===== src/rtl/cpu_types_pkg.sv =====
// Shared CPU types: pipeline-control FSM states and register-index sizing.
package cpu_types_pkg;

    localparam int REG_W = 5;

    typedef logic [REG_W-1:0] regbits_t;

    typedef enum logic [1:0] {
        RUN     = 2'd0,
        MEMWAIT = 2'd1,
        HALTED  = 2'd2
    } pctrl_state_t;

    typedef struct packed {
        logic pc_en;
        logic ifid_en;
        logic idex_en;
        logic exmem_en;
        logic memwb_en;
        logic ifid_flush;
        logic idex_flush;
        logic exmem_flush;
        logic memwb_flush;
    } pctrl_out_t;

endpackage


===== src/rtl/hazard_detect.sv =====
// Load-use comparator: a load in EX whose destination feeds the ID-stage instruction.
module hazard_detect #(
    parameter int REG_W = cpu_types_pkg::REG_W
) (
    input  logic             idex_dren_i,
    input  logic [REG_W-1:0] idex_rt_i,
    input  logic [REG_W-1:0] ifid_rs_i,
    input  logic [REG_W-1:0] ifid_rt_i,
    input  logic             ifid_uses_rt_i,
    output logic             load_use_o
);

    // Register 0 is hardwired, so a load targeting it never creates a dependency.
    assign load_use_o = idex_dren_i && (idex_rt_i != '0) &&
                        ((idex_rt_i == ifid_rs_i) ||
                         (ifid_uses_rt_i && (idex_rt_i == ifid_rt_i)));

endmodule


===== src/rtl/pipeline_ctrl.sv =====
// Stall/flush scheduler for the 5-stage pipeline: FSM, priority decode and activity counters.
//   state   | meaning
//   RUN     | normal operation
//   MEMWAIT | a data access is outstanding in MEM
//   HALTED  | halt retired; frozen until reset
module pipeline_ctrl #(
    parameter int REG_W = 5,
    parameter int CNT_W = 16
) (
    input  logic             CLK,
    input  logic             RST,
    input  logic             ihit,
    input  logic             dhit,
    input  logic             exmem_dmem,
    input  logic             idex_dREN,
    input  logic [REG_W-1:0] idex_rt,
    input  logic [REG_W-1:0] ifid_rs,
    input  logic [REG_W-1:0] ifid_rt,
    input  logic             ifid_uses_rt,
    input  logic             branch_taken,
    input  logic             halt_wb,
    output logic             pc_en,
    output logic             ifid_en,
    output logic             idex_en,
    output logic             exmem_en,
    output logic             memwb_en,
    output logic             ifid_flush,
    output logic             idex_flush,
    output logic             exmem_flush,
    output logic             memwb_flush,
    output logic             halt_o,
    output logic [CNT_W-1:0] stall_cnt,
    output logic [CNT_W-1:0] flush_cnt
);

    import cpu_types_pkg::*;

    pctrl_state_t     state_q, state_d;
    logic             halt_q;
    logic [CNT_W-1:0] stall_q, flush_q;
    logic             load_use, frozen, dwait, br_win, stall_inc;
    pctrl_out_t       ctl;

    hazard_detect #(.REG_W(REG_W)) u_hazard (
        .idex_dren_i    (idex_dREN),
        .idex_rt_i      (idex_rt),
        .ifid_rs_i      (ifid_rs),
        .ifid_rt_i      (ifid_rt),
        .ifid_uses_rt_i (ifid_uses_rt),
        .load_use_o     (load_use)
    );

    assign frozen    = (state_q == HALTED) || halt_wb;
    assign dwait     = exmem_dmem && !dhit;
    assign br_win    = !frozen && !dwait && branch_taken;
    assign stall_inc = !ctl.pc_en && !frozen;

    always_comb begin
        ctl = '0;
        if (RST) begin
            ctl.ifid_flush  = 1'b1;
            ctl.idex_flush  = 1'b1;
            ctl.exmem_flush = 1'b1;
            ctl.memwb_flush = 1'b1;
        end else if (frozen || dwait) begin
            ctl = '0;
        end else if (branch_taken) begin
            // ID holds a wrong-path instruction, so the redirect outranks load-use.
            ctl.pc_en      = 1'b1;
            ctl.ifid_en    = 1'b1;
            ctl.idex_en    = 1'b1;
            ctl.exmem_en   = 1'b1;
            ctl.memwb_en   = 1'b1;
            ctl.ifid_flush = 1'b1;
            ctl.idex_flush = 1'b1;
        end else if (load_use) begin
            ctl.idex_en    = 1'b1;
            ctl.exmem_en   = 1'b1;
            ctl.memwb_en   = 1'b1;
            ctl.idex_flush = 1'b1;
        end else if (!ihit) begin
            ctl.ifid_en    = 1'b1;
            ctl.idex_en    = 1'b1;
            ctl.exmem_en   = 1'b1;
            ctl.memwb_en   = 1'b1;
            ctl.ifid_flush = 1'b1;
        end else begin
            ctl.pc_en    = 1'b1;
            ctl.ifid_en  = 1'b1;
            ctl.idex_en  = 1'b1;
            ctl.exmem_en = 1'b1;
            ctl.memwb_en = 1'b1;
        end
    end

    always_comb begin
        state_d = state_q;
        if (halt_wb) begin
            state_d = HALTED;
        end else begin
            case (state_q)
                RUN:     if (dwait) state_d = MEMWAIT;
                MEMWAIT: if (dhit)  state_d = RUN;
                default: state_d = state_q;
            endcase
        end
    end

    always_ff @(posedge CLK) begin
        if (RST) begin
            state_q <= RUN;
            halt_q  <= 1'b0;
            stall_q <= '0;
            flush_q <= '0;
        end else begin
            state_q <= state_d;
            halt_q  <= (state_d == HALTED);
            if (stall_inc && (stall_q != '1)) stall_q <= stall_q + CNT_W'(1);
            if (br_win && (flush_q != '1))    flush_q <= flush_q + CNT_W'(1);
        end
    end

    assign pc_en       = ctl.pc_en;
    assign ifid_en     = ctl.ifid_en;
    assign idex_en     = ctl.idex_en;
    assign exmem_en    = ctl.exmem_en;
    assign memwb_en    = ctl.memwb_en;
    assign ifid_flush  = ctl.ifid_flush;
    assign idex_flush  = ctl.idex_flush;
    assign exmem_flush = ctl.exmem_flush;
    assign memwb_flush = ctl.memwb_flush;
    assign halt_o      = halt_q;
    assign stall_cnt   = stall_q;
    assign flush_cnt   = flush_q;

endmodule


===== config.mk =====
export PLATFORM = ihp-sg13g2
export DESIGN_NAME = pipeline_ctrl
export DESIGN_NICKNAME = d
export VERILOG_FILES = /design/src/rtl/cpu_types_pkg.sv /design/src/rtl/hazard_detect.sv /design/src/rtl/pipeline_ctrl.sv
export SDC_FILE = /design/constraint.sdc
export NUM_CORES = 1
export LEC_CHECK = 0
export BUFFER_PORTS_ARGS = -buffer_cell sg13g2_buf_4
export CELL_PAD_IN_SITES_DETAIL_PLACEMENT = 1
export CELL_PAD_IN_SITES_GLOBAL_PLACEMENT = 1
export CORE_MARGIN = 20
export CORE_UTILIZATION = 30
export CTS_CLUSTER_SIZE = 6
export DETAILED_ROUTE_END_ITERATION = 8
export PLACE_DENSITY_LB_ADDON = 0.05
export SYNTH_ARGS = -nofsm -noshare
export SYNTH_HDL_FRONTEND = slang
export SYNTH_HIERARCHICAL = 1
export SYNTH_SLANG_ARGS = --single-unit

===== constraint.sdc =====
create_clock -name CLK -period 3.6 [get_ports CLK]
set_input_delay 1.08 -clock CLK [delete_from_list [all_inputs] [get_ports CLK]]
set_output_delay 1.08 -clock CLK [all_outputs]
set_load 0.02 [all_outputs]

==> results of run 1 <==
## worst max-delay path by stage
stage / to / slack [ns] / cells past startpoint
after floorplan: pc_en / 0.69 / 7
after global placement: pc_en / 0.48 / 9
after detailed placement: pc_en / 0.46 / 9
after CTS: pc_en / 0.45 / 9
after global routing: pc_en / 0.35 / 9
final: pc_en / 0.47 / 9
## synthesized netlist by cell type (4+ instances only)
cell      number
a21o_1         4
a21oi_1       21
and4_1         4
buf_1         11
dfrbpq_1      35
inv_1         17
mux2_1         4
nand2_1       10
nand3_1       11
nand4_1        8
nor2_1        26
nor2b_1        7
nor3_1        13
nor4_1         9
o21ai_1       10
or3_1          5
xnor2_1       11
xor2_1         7
## sequential cells by signal, summed over array words and instances, names as in the netlist
signal     flops
flush_cnt     16
halt_o         1
stall_cnt     16
state_q        2
## through the flow
step / cells / power (mW)
after floorplan: 271 / 0.571
after global placement: 330 / 0.603
after detailed placement: 330 / 0.604
after CTS: 344 / 0.798
after global routing: 344 / 0.817
final: 344 / 0.787
## where the power goes
| part | switching [mW] | internal [mW] |
|---|---|---|
| combinational | 0.0330 | 0.0312 |
| sequential | 0.00288 | 0.530 |
| clock | 0.0940 | 0.0957 |
## worst min-delay path, delay by kind of cell (launching register included)
family             cells  cell delay, ns
AOI/OAI and AO/OA      1            0.05
and+or+nand+nor        1            0.04
DFF                    1            0.18
## cells by family (layout without fill, tap and decap cells)
logic type                count (synthesis)  in the layout
AOI/OAI and AO/OA                        38             38
DFF                                      35             35
xor gates and xnor gates                 18             18
other                                     1             35
and+or+nand+nor                         111            111
buffers and inverters                    30            103
muxes                                     4              4
## cell type report
cell class              count  area share
clock buffers               9      0.0261
inverters                  17      0.0185
flip-flops and latches     35       0.343
multi-input cells         171       0.357
repair buffers             72       0.199
tie cells                  35      0.0508
clock inverters             5     0.00544
## layer usage
layer	vias up	wire, µm	track usage
Metal1	1032	-	-
Metal2	757	5170	0.144
Metal3	2	2980	0.0718
Metal4	0	7	0
Metal5	-	0	0
==> reports/results.ini, run 1 <==
[floorplan]
die_height_um = 151
core_um2 = 11700
initial_utilization = 0.316
ios = 66
die_w_um = 151
die_area_um2 = 22800
taps = 0
rows = 28

[yosys]
ys_seq_area_frac = 0.463
muxShareOfSynthArea = 0.0196
synth_area_leaders = dfrbpq_1 (46%), a21oi_1 (5.1%), nor2_1 (5.1%)
synth_top_cell_area_share = 0.463
syn-mean-instance-area_um2 = 15.6
ys_ff_latch = 35
ys_warn_count = 4
syn_inst = 237
synth_top_area_cell = dfrbpq_1
synthesis.area_um2 = 3700
synth_comb_area_leader = simple AND/OR/NAND/NOR gates
synth-compound-area-share = 0.101
synth-main-ff-cell = dfrbpq_1
ys_types = 31
synth-simple-area-share = 0.291
synth-xor-area-share = 0.0706

[layout]
drive_above_1_share = 0.230
register_area_um2 = 1710
syn_to_final_growth_pct = 35.0
fin_area_um2 = 5000
n_antenna_cell = 0
fillers = 833
final_common_cell = buf_4
utilization = 0.426
mostFrequentLayoutCells = buf_4 (74), dfrbpq_1 (35), tiehi (35), nor2_1 (26), inv_1 (22)
num-nets-final = 365
multi_input_comb_area_um2 = 1790

[sta]
fin_crit_sh = 0.870
setup_viol = 0
rsz0062_at_grt = no
skew_ns = 0.00475
setup_slack_ns = 0.469
drv_fanout = 0
fin_tns_setup_ns = 0
min_period_ns = 3.13
max_slew_margin = 0.855
holdWs_ns = 0.300
hold_violations = 0
timing.fmax_ghz = 0.319
worstMarginPinSlew_ns = 0.364
slew_viol_final = 0

[setup_path]
r2r_slack_ns = 2.21
required_ns = 2.52
cp_top_family = simple AND/OR/NAND/NOR gates
path_cells = buf_4, xor2_1, nor4_2, nand3_1, a21oi_1, nand2b_1, nand2_1, nor2b_1, buf_4
worstSetupPathType = in2out
crit_path_max_incr_delay_ns = 0.17
crit_slowest_cell = a21oi_1
cp-start-kind = input port
cp-end-kind = output port
rr_endpoint = flush_cnt[13]
path_buf_inv = 2
path_max_fanout = 4
worst-r2r-cell-count = 5
crit_start = idex_rt[1]
cp_data_arrival_time_ns = 2.05
cpMostUsedCell = buf_4
r2r-start = flush_cnt[0]

[detailed_routing]
drc_errors = 0
routed_wl_um = 8160
vias = 1791
dr.pass1.iters = 4
viasPerCell = 5.21
ant_nets = 0
drtIter0Drc = 53
post_drt_wl_per_cell_um = 23.7

[min_path]
worstHoldEndpoint = state_q[0]
hp-start = state_q[0]
min_path_type = reg2reg
whs_path_depth = 2

[clock_network]
cts_buffers = 9
cts_tree = built
htree_levels = 3
clockBufferDepth = 2
clkLatencyLatePin_ns = 0.22
cts_setup_buffers = 0
cts_resized = 0
path_clk_slew_ns = 0.04
cts_hold_buf = 0
clock-sinks = 35
cts-root-buf = buf_4

[pwr]
p_leak_nw = 416
max-vdd-ir-drop_mv = 1.84
power_density_nw_per_um2 = 157

[placement]
place_area_um2 = 4840
dp_slack_ns = 0.460
gp_congestion = 0.487
port_buffers = 65
dp_hpwl_um = 6800

[grt]
grt_usage = 0.0518
overflow = 0
grt_pass1_vias = 1952
grt_max_degree = 9
antenna_found_initial = 0
grt_first_pass_wirelength_um = 12900

[run_status]
outcome = finished clean

[job]
maxCapViolCount = 0

No activity file was read; power rests on OpenSTA's default activity.
==> run 2: changes to the inputs <==
--- a/config.mk
+++ b/config.mk
@@ -5,6 +5,7 @@
 export SDC_FILE = /design/constraint.sdc
 export NUM_CORES = 1
 export LEC_CHECK = 0
+export ABC_AREA = 1
 export BUFFER_PORTS_ARGS = -buffer_cell sg13g2_buf_4
 export CELL_PAD_IN_SITES_DETAIL_PLACEMENT = 1
 export CELL_PAD_IN_SITES_GLOBAL_PLACEMENT = 1
==> run 2 against run 1 <==
Worst hold slack improved by 0.012 ns. Core utilization decreased by 0.89 points. Final area rose by 3.6%. Critical path depth did not move. Clock skew fell by 0.0012 ns. Flip-flop and latch count did not move. Via count increased by 8.0%. Sequential share of layout area shrank 1.2 points. Largest cell class unchanged. Power up 7.0%. Routed wire length is 4.6% higher. Clock power increased by 7%. Combinational power grew 48%.
==> reports/results.ini, run 2 <==
[run_status]
outcome = finished clean

[sta]
skew_ns = 0.00359
setup_viol = 0
worstMarginPinSlew_ns = 0.339
setup_slack_ns = 0.518
min_period_ns = 3.08
timing.fmax_ghz = 0.324
fin_crit_sh = 0.856
fin_tns_setup_ns = 0
drv_fanout = 0
max_slew_margin = 0.865
rsz0062_at_grt = no
slew_viol_final = 0
hold_violations = 0

[yosys]
synth_area_leaders = dfrbpq_1 (44%), nand2_1 (8.1%), nor2_1 (7.5%)
synth_commonest_cells = nand2_1 (43), nor2_1 (40), dfrbpq_1 (35)
ys_ff_latch = 35
ys_seq_area_frac = 0.443
synthesis.area_um2 = 3870
syn_inst = 280
synth-main-ff-cell = dfrbpq_1
synth_top_cell_area_share = 0.443
syn-mean-instance-area_um2 = 13.8
ys_types = 29
synth_top_area_cell = dfrbpq_1
ys_warn_count = 4
yosysMostFrequentCell = nand2_1

[job]
maxCapViolCount = 0

[clock_network]
cts_resized = 0
clockBufferDepth = 2
clkLatencyLatePin_ns = 0.23
htree_levels = 3
cts_tree = built
cts_hold_buf = 0
cts_buffers = 9
clock-sinks = 35
path_clk_slew_ns = 0.04
cts_setup_buffers = 0
cts-root-buf = buf_4

[setup_path]
path_max_fanout = 4
cp_data_arrival_time_ns = 2.00
crit_slowest_cell = nor2b_1
path_cells = buf_4, nor2_1, nand3_1, o21ai_1, a21oi_1, nor2b_1, nor3_1, nor2b_1, buf_4
required_ns = 2.52
cp-end-kind = output port
cp-start-kind = input port
worstSetupPathType = in2out
crit_path_max_incr_delay_ns = 0.17

[grt]
grt_pass1_vias = 2161
grt_usage = 0.0517
antenna_found_initial = 0
grt_max_degree = 9
grt_first_pass_wirelength_um = 13500
overflow = 0

[floorplan]
core_um2 = 12400
ios = 66
rows = 29
taps = 0
die_height_um = 154
die_w_um = 154
initial_utilization = 0.312
die_area_um2 = 23600

[detailed_routing]
drtIter0Drc = 62
drc_errors = 0
dr.pass1.iters = 5
viasPerCell = 4.95
vias = 1935
ant_nets = 0
routed_wl_um = 8540
post_drt_wl_per_cell_um = 21.8

[layout]
final_cells = 391
fillers = 910
syn_to_final_growth_pct = 33.8
num-nets-final = 412
multi_input_comb_area_um2 = 1860
register_area_um2 = 1710
utilization = 0.417
n_antenna_cell = 0
mostFrequentLayoutCells = buf_4 (74), nand2_1 (43), nor2_1 (40), dfrbpq_1 (35), tiehi (35)
final_common_cell = buf_4
drive_above_1_share = 0.240

[placement]
gp_congestion = 0.538
dp_hpwl_um = 6900
port_buffers = 65
placed_cells = 377
dp_slack_ns = 0.504

[min_path]
min_path_type = reg2reg

[pwr]
p_leak_nw = 444
max-vdd-ir-drop_mv = 2.11
power_uw = 842
power_density_nw_per_um2 = 163

==> run 2: changes by cell type in the layout (fill, tap and decap cells not counted), sizes merged, moves of 4 or more <==
cell,previous run,this run
xnor2,11,16
nand3,11,24
or3,5,0
a21oi,21,15
xor2,7,3
nand2,10,45
inv,22,34
mux2,4,0
o21ai,10,14
nor4,10,0
and4,4,0
nor2,26,50
nand4,8,3
==> run 2: worst paths after layout <==
path                 from      endpoint  slack, ns  cells after the start
min          stall_cnt[4]  stall_cnt[4]       0.31                      2
max            idex_rt[3]         pc_en       0.52                      9
min reg2reg  stall_cnt[4]  stall_cnt[4]       0.31                      2
max reg2reg  flush_cnt[1]  flush_cnt[5]       1.28                     12
==> run 2: logic make-up after synthesis <==
logic type	count (synthesis)	share of synthesized area
flops	35	0.443
compound gates	31	0.0755
other cells	1	0.00188
buf+inv	41	0.0741
xor+xnor	19	0.0713
simple gates	153	0.334
==> run 2: critical path, delay by kind of cell <==
| family | cells | cell delay [ns] |
|---|---|---|
| AND/OR/NAND/NOR | 5 | 0.57 |
| AO/OA/AOI/OAI | 2 | 0.17 |
| buffers and inverters | 2 | 0.18 |
==> run 2: layout make-up <==
cell class                 instances  share of cell area
timing repair buffer              75               0.196
clock buffer                       9              0.0252
clock inverter                     5             0.00526
multi-input combinational        203               0.359
sequential                        35               0.331
inverter                          29              0.0336
tie                               35              0.0491
==> run 2: power breakdown <==
group | switching [mW] | total, mW | internal, mW
sequential | 0.00705 | 0.544 | 0.537
combinational | 0.0500 | 0.0948 | 0.0447
clock | 0.106 | 0.203 | 0.0959
==> run 2: per-layer routing <==
metal | track usage | wire (µm)
Metal2 | 0.122 | 4410
Metal5 | 0 | 0
Metal3 | 0.0889 | 4130
Metal4 | 0 | 1
==> run 2: stage by stage <==
| step | instance area (µm²) | hold slack (ns) |
|---|---|---|
| 2_1_floorplan | 4120 | 0.289 |
| 3_3_place_gp | 5020 | 0.304 |
| 3_5_place_dp | 5020 | 0.305 |
| 4_1_cts | 5180 | 0.318 |
| 5_1_grt | 5180 | 0.340 |
| 6_report | 5180 | 0.312 |
==> run 3: changes to the inputs <==
--- a/config.mk
+++ b/config.mk
@@ -14,6 +14,7 @@
 export CTS_CLUSTER_SIZE = 6
 export DETAILED_ROUTE_END_ITERATION = 8
 export PLACE_DENSITY_LB_ADDON = 0.05
+export RECOVER_POWER = 100
 export SYNTH_ARGS = -nofsm -noshare
 export SYNTH_HDL_FRONTEND = slang
 export SYNTH_HIERARCHICAL = 1
==> run 3 against run 2 <==
Final area fell by 7.4%. Global-route usage unchanged. Sequential share of layout area is 2.6 points higher. Die area is the same. Worst hold slack worse by 0.0050 ns. Register-to-register slack worse by 0.41 ns. Via count up 1.3%. Largest cell class unchanged. Largest power group unchanged.
==> reports/results.ini, run 3 (same netlist as run 2, synthesis figures left out) <==
[run_status]
outcome = finished clean

[clock_network]
clockBufferDepth = 2
cts_hold_buf = 0
clock-sinks = 35
cts-root-buf = buf_4
cts_tree = built
cts_resized = 0
cts_setup_buffers = 0
cts_buffers = 9
clkLatencyLatePin_ns = 0.23
path_clk_slew_ns = 0.04
htree_levels = 3

[sta]
drv_fanout = 0
slew_viol_final = 0
max_slew_margin = 0.865
skew_ns = 0.00357
setup_viol = 0
rsz0062_at_grt = no
min_period_ns = 3.16
timing.fmax_ghz = 0.317
fin_crit_sh = 0.877
fin_tns_setup_ns = 0
worstMarginPinSlew_ns = 0.339
hold_violations = 0

[floorplan]
ios = 66
initial_utilization = 0.312
rows = 29
die_w_um = 154
die_height_um = 154
core_um2 = 12400
taps = 0
die_area_um2 = 23600

[layout]
fin_area_um2 = 4800
n_antenna_cell = 0
mostFrequentLayoutCells = buf_1 (54), nor2_1 (49), nand2_1 (45), dfrbpq_1 (35), tiehi (35)
num-nets-final = 412
final_common_cell = buf_1
syn_to_final_growth_pct = 24.0
drive_above_1_share = 0.0895

[job]
maxCapViolCount = 0

[grt]
grt_first_pass_wirelength_um = 13500
overflow = 0
grt_max_degree = 9
grt_usage = 0.0517
antenna_found_initial = 0
grt_pass1_vias = 2161

[setup_path]
crit_path_max_incr_delay_ns = 0.19
path_cells = dlygate4sd2_1, inv_1, o21ai_1, a21oi_1, inv_1, nor3_1, nor2b_1, buf_1
cp-start-kind = input port
cp_data_arrival_time_ns = 2.08
worstSetupPathType = in2out
path_max_fanout = 4
required_ns = 2.52
cpMostUsedCell = inv_1
cp-end-kind = output port
crit_slowest_cell = dlygate4sd2_1

[detailed_routing]
vias = 1960
post_drt_wl_per_cell_um = 21.9
wl_metal2_um = 4350
wl_metal3_um = 4200
drtIter0Drc = 48
viasPerCell = 5.01
ant_nets = 0
drc_errors = 0
wl_metal4_um = 9
dr.pass1.iters = 4
routed_wl_um = 8560

[pwr]
p_leak_nw = 455
power_density_nw_per_um2 = 173
max-vdd-ir-drop_mv = 1.90

[placement]
port_buffers = 65
dp_hpwl_um = 6900
place_area_um2 = 5020
gp_congestion = 0.538

[min_path]
min_path_type = reg2reg

==> run 3: changes by cell type in the layout (fill, tap and decap cells not counted), sizes merged <==
cell / delta
buf: -1
dlygate4sd2: +1
==> run 3: power by group <==
group          internal, mW  switching [mW]
Sequential            0.537         0.00600
Combinational        0.0339          0.0490
Clock                0.0959           0.106
==> run 3: worst paths after layout <==
path                start            to  slack [ns]  cells past startpoint
max               halt_wb         pc_en        0.44                      8
min          stall_cnt[4]  stall_cnt[4]        0.31                      2
max reg2reg  flush_cnt[0]  flush_cnt[4]        0.87                     12
min reg2reg  stall_cnt[4]  stall_cnt[4]        0.31                      2
==> run 3: metrics by stage <==
stage	std cells	total power, mW	worst slack [ns]	hold slack, ns	util
2_1_floorplan	314	0.602	0.557	0.289	-
3_3_place_gp	377	0.646	0.534	0.304	0.404
3_5_place_dp	377	0.648	0.504	0.305	0.404
4_1_cts	391	0.852	0.501	0.318	0.417
5_1_grt	391	0.864	0.292	0.340	0.386
6_report	391	0.829	0.444	0.307	0.386
==> run 3: metal layers <==
layer   track usage  share of wire
Metal5            0              0
Metal4            0         0.0011
Metal3       0.0889           0.49
Metal2        0.122           0.51
==> run 3: cell type report <==
cell class	count	area, µm²
multi-input cells	203	1800
inverters	29	174
repair buffers	75	697
clock inverters	5	27.2
flip-flops and latches	35	1710
tie cells	35	254
clock buffers	9	131
fillers	940	7620
==> run 3: critical path: cells and delay by family <==
kind | cells | cell delay, ns
buffers and inverters | 4 | 0.47
and+or+nand+nor | 2 | 0.30
AOI/OAI and AO/OA | 2 | 0.24
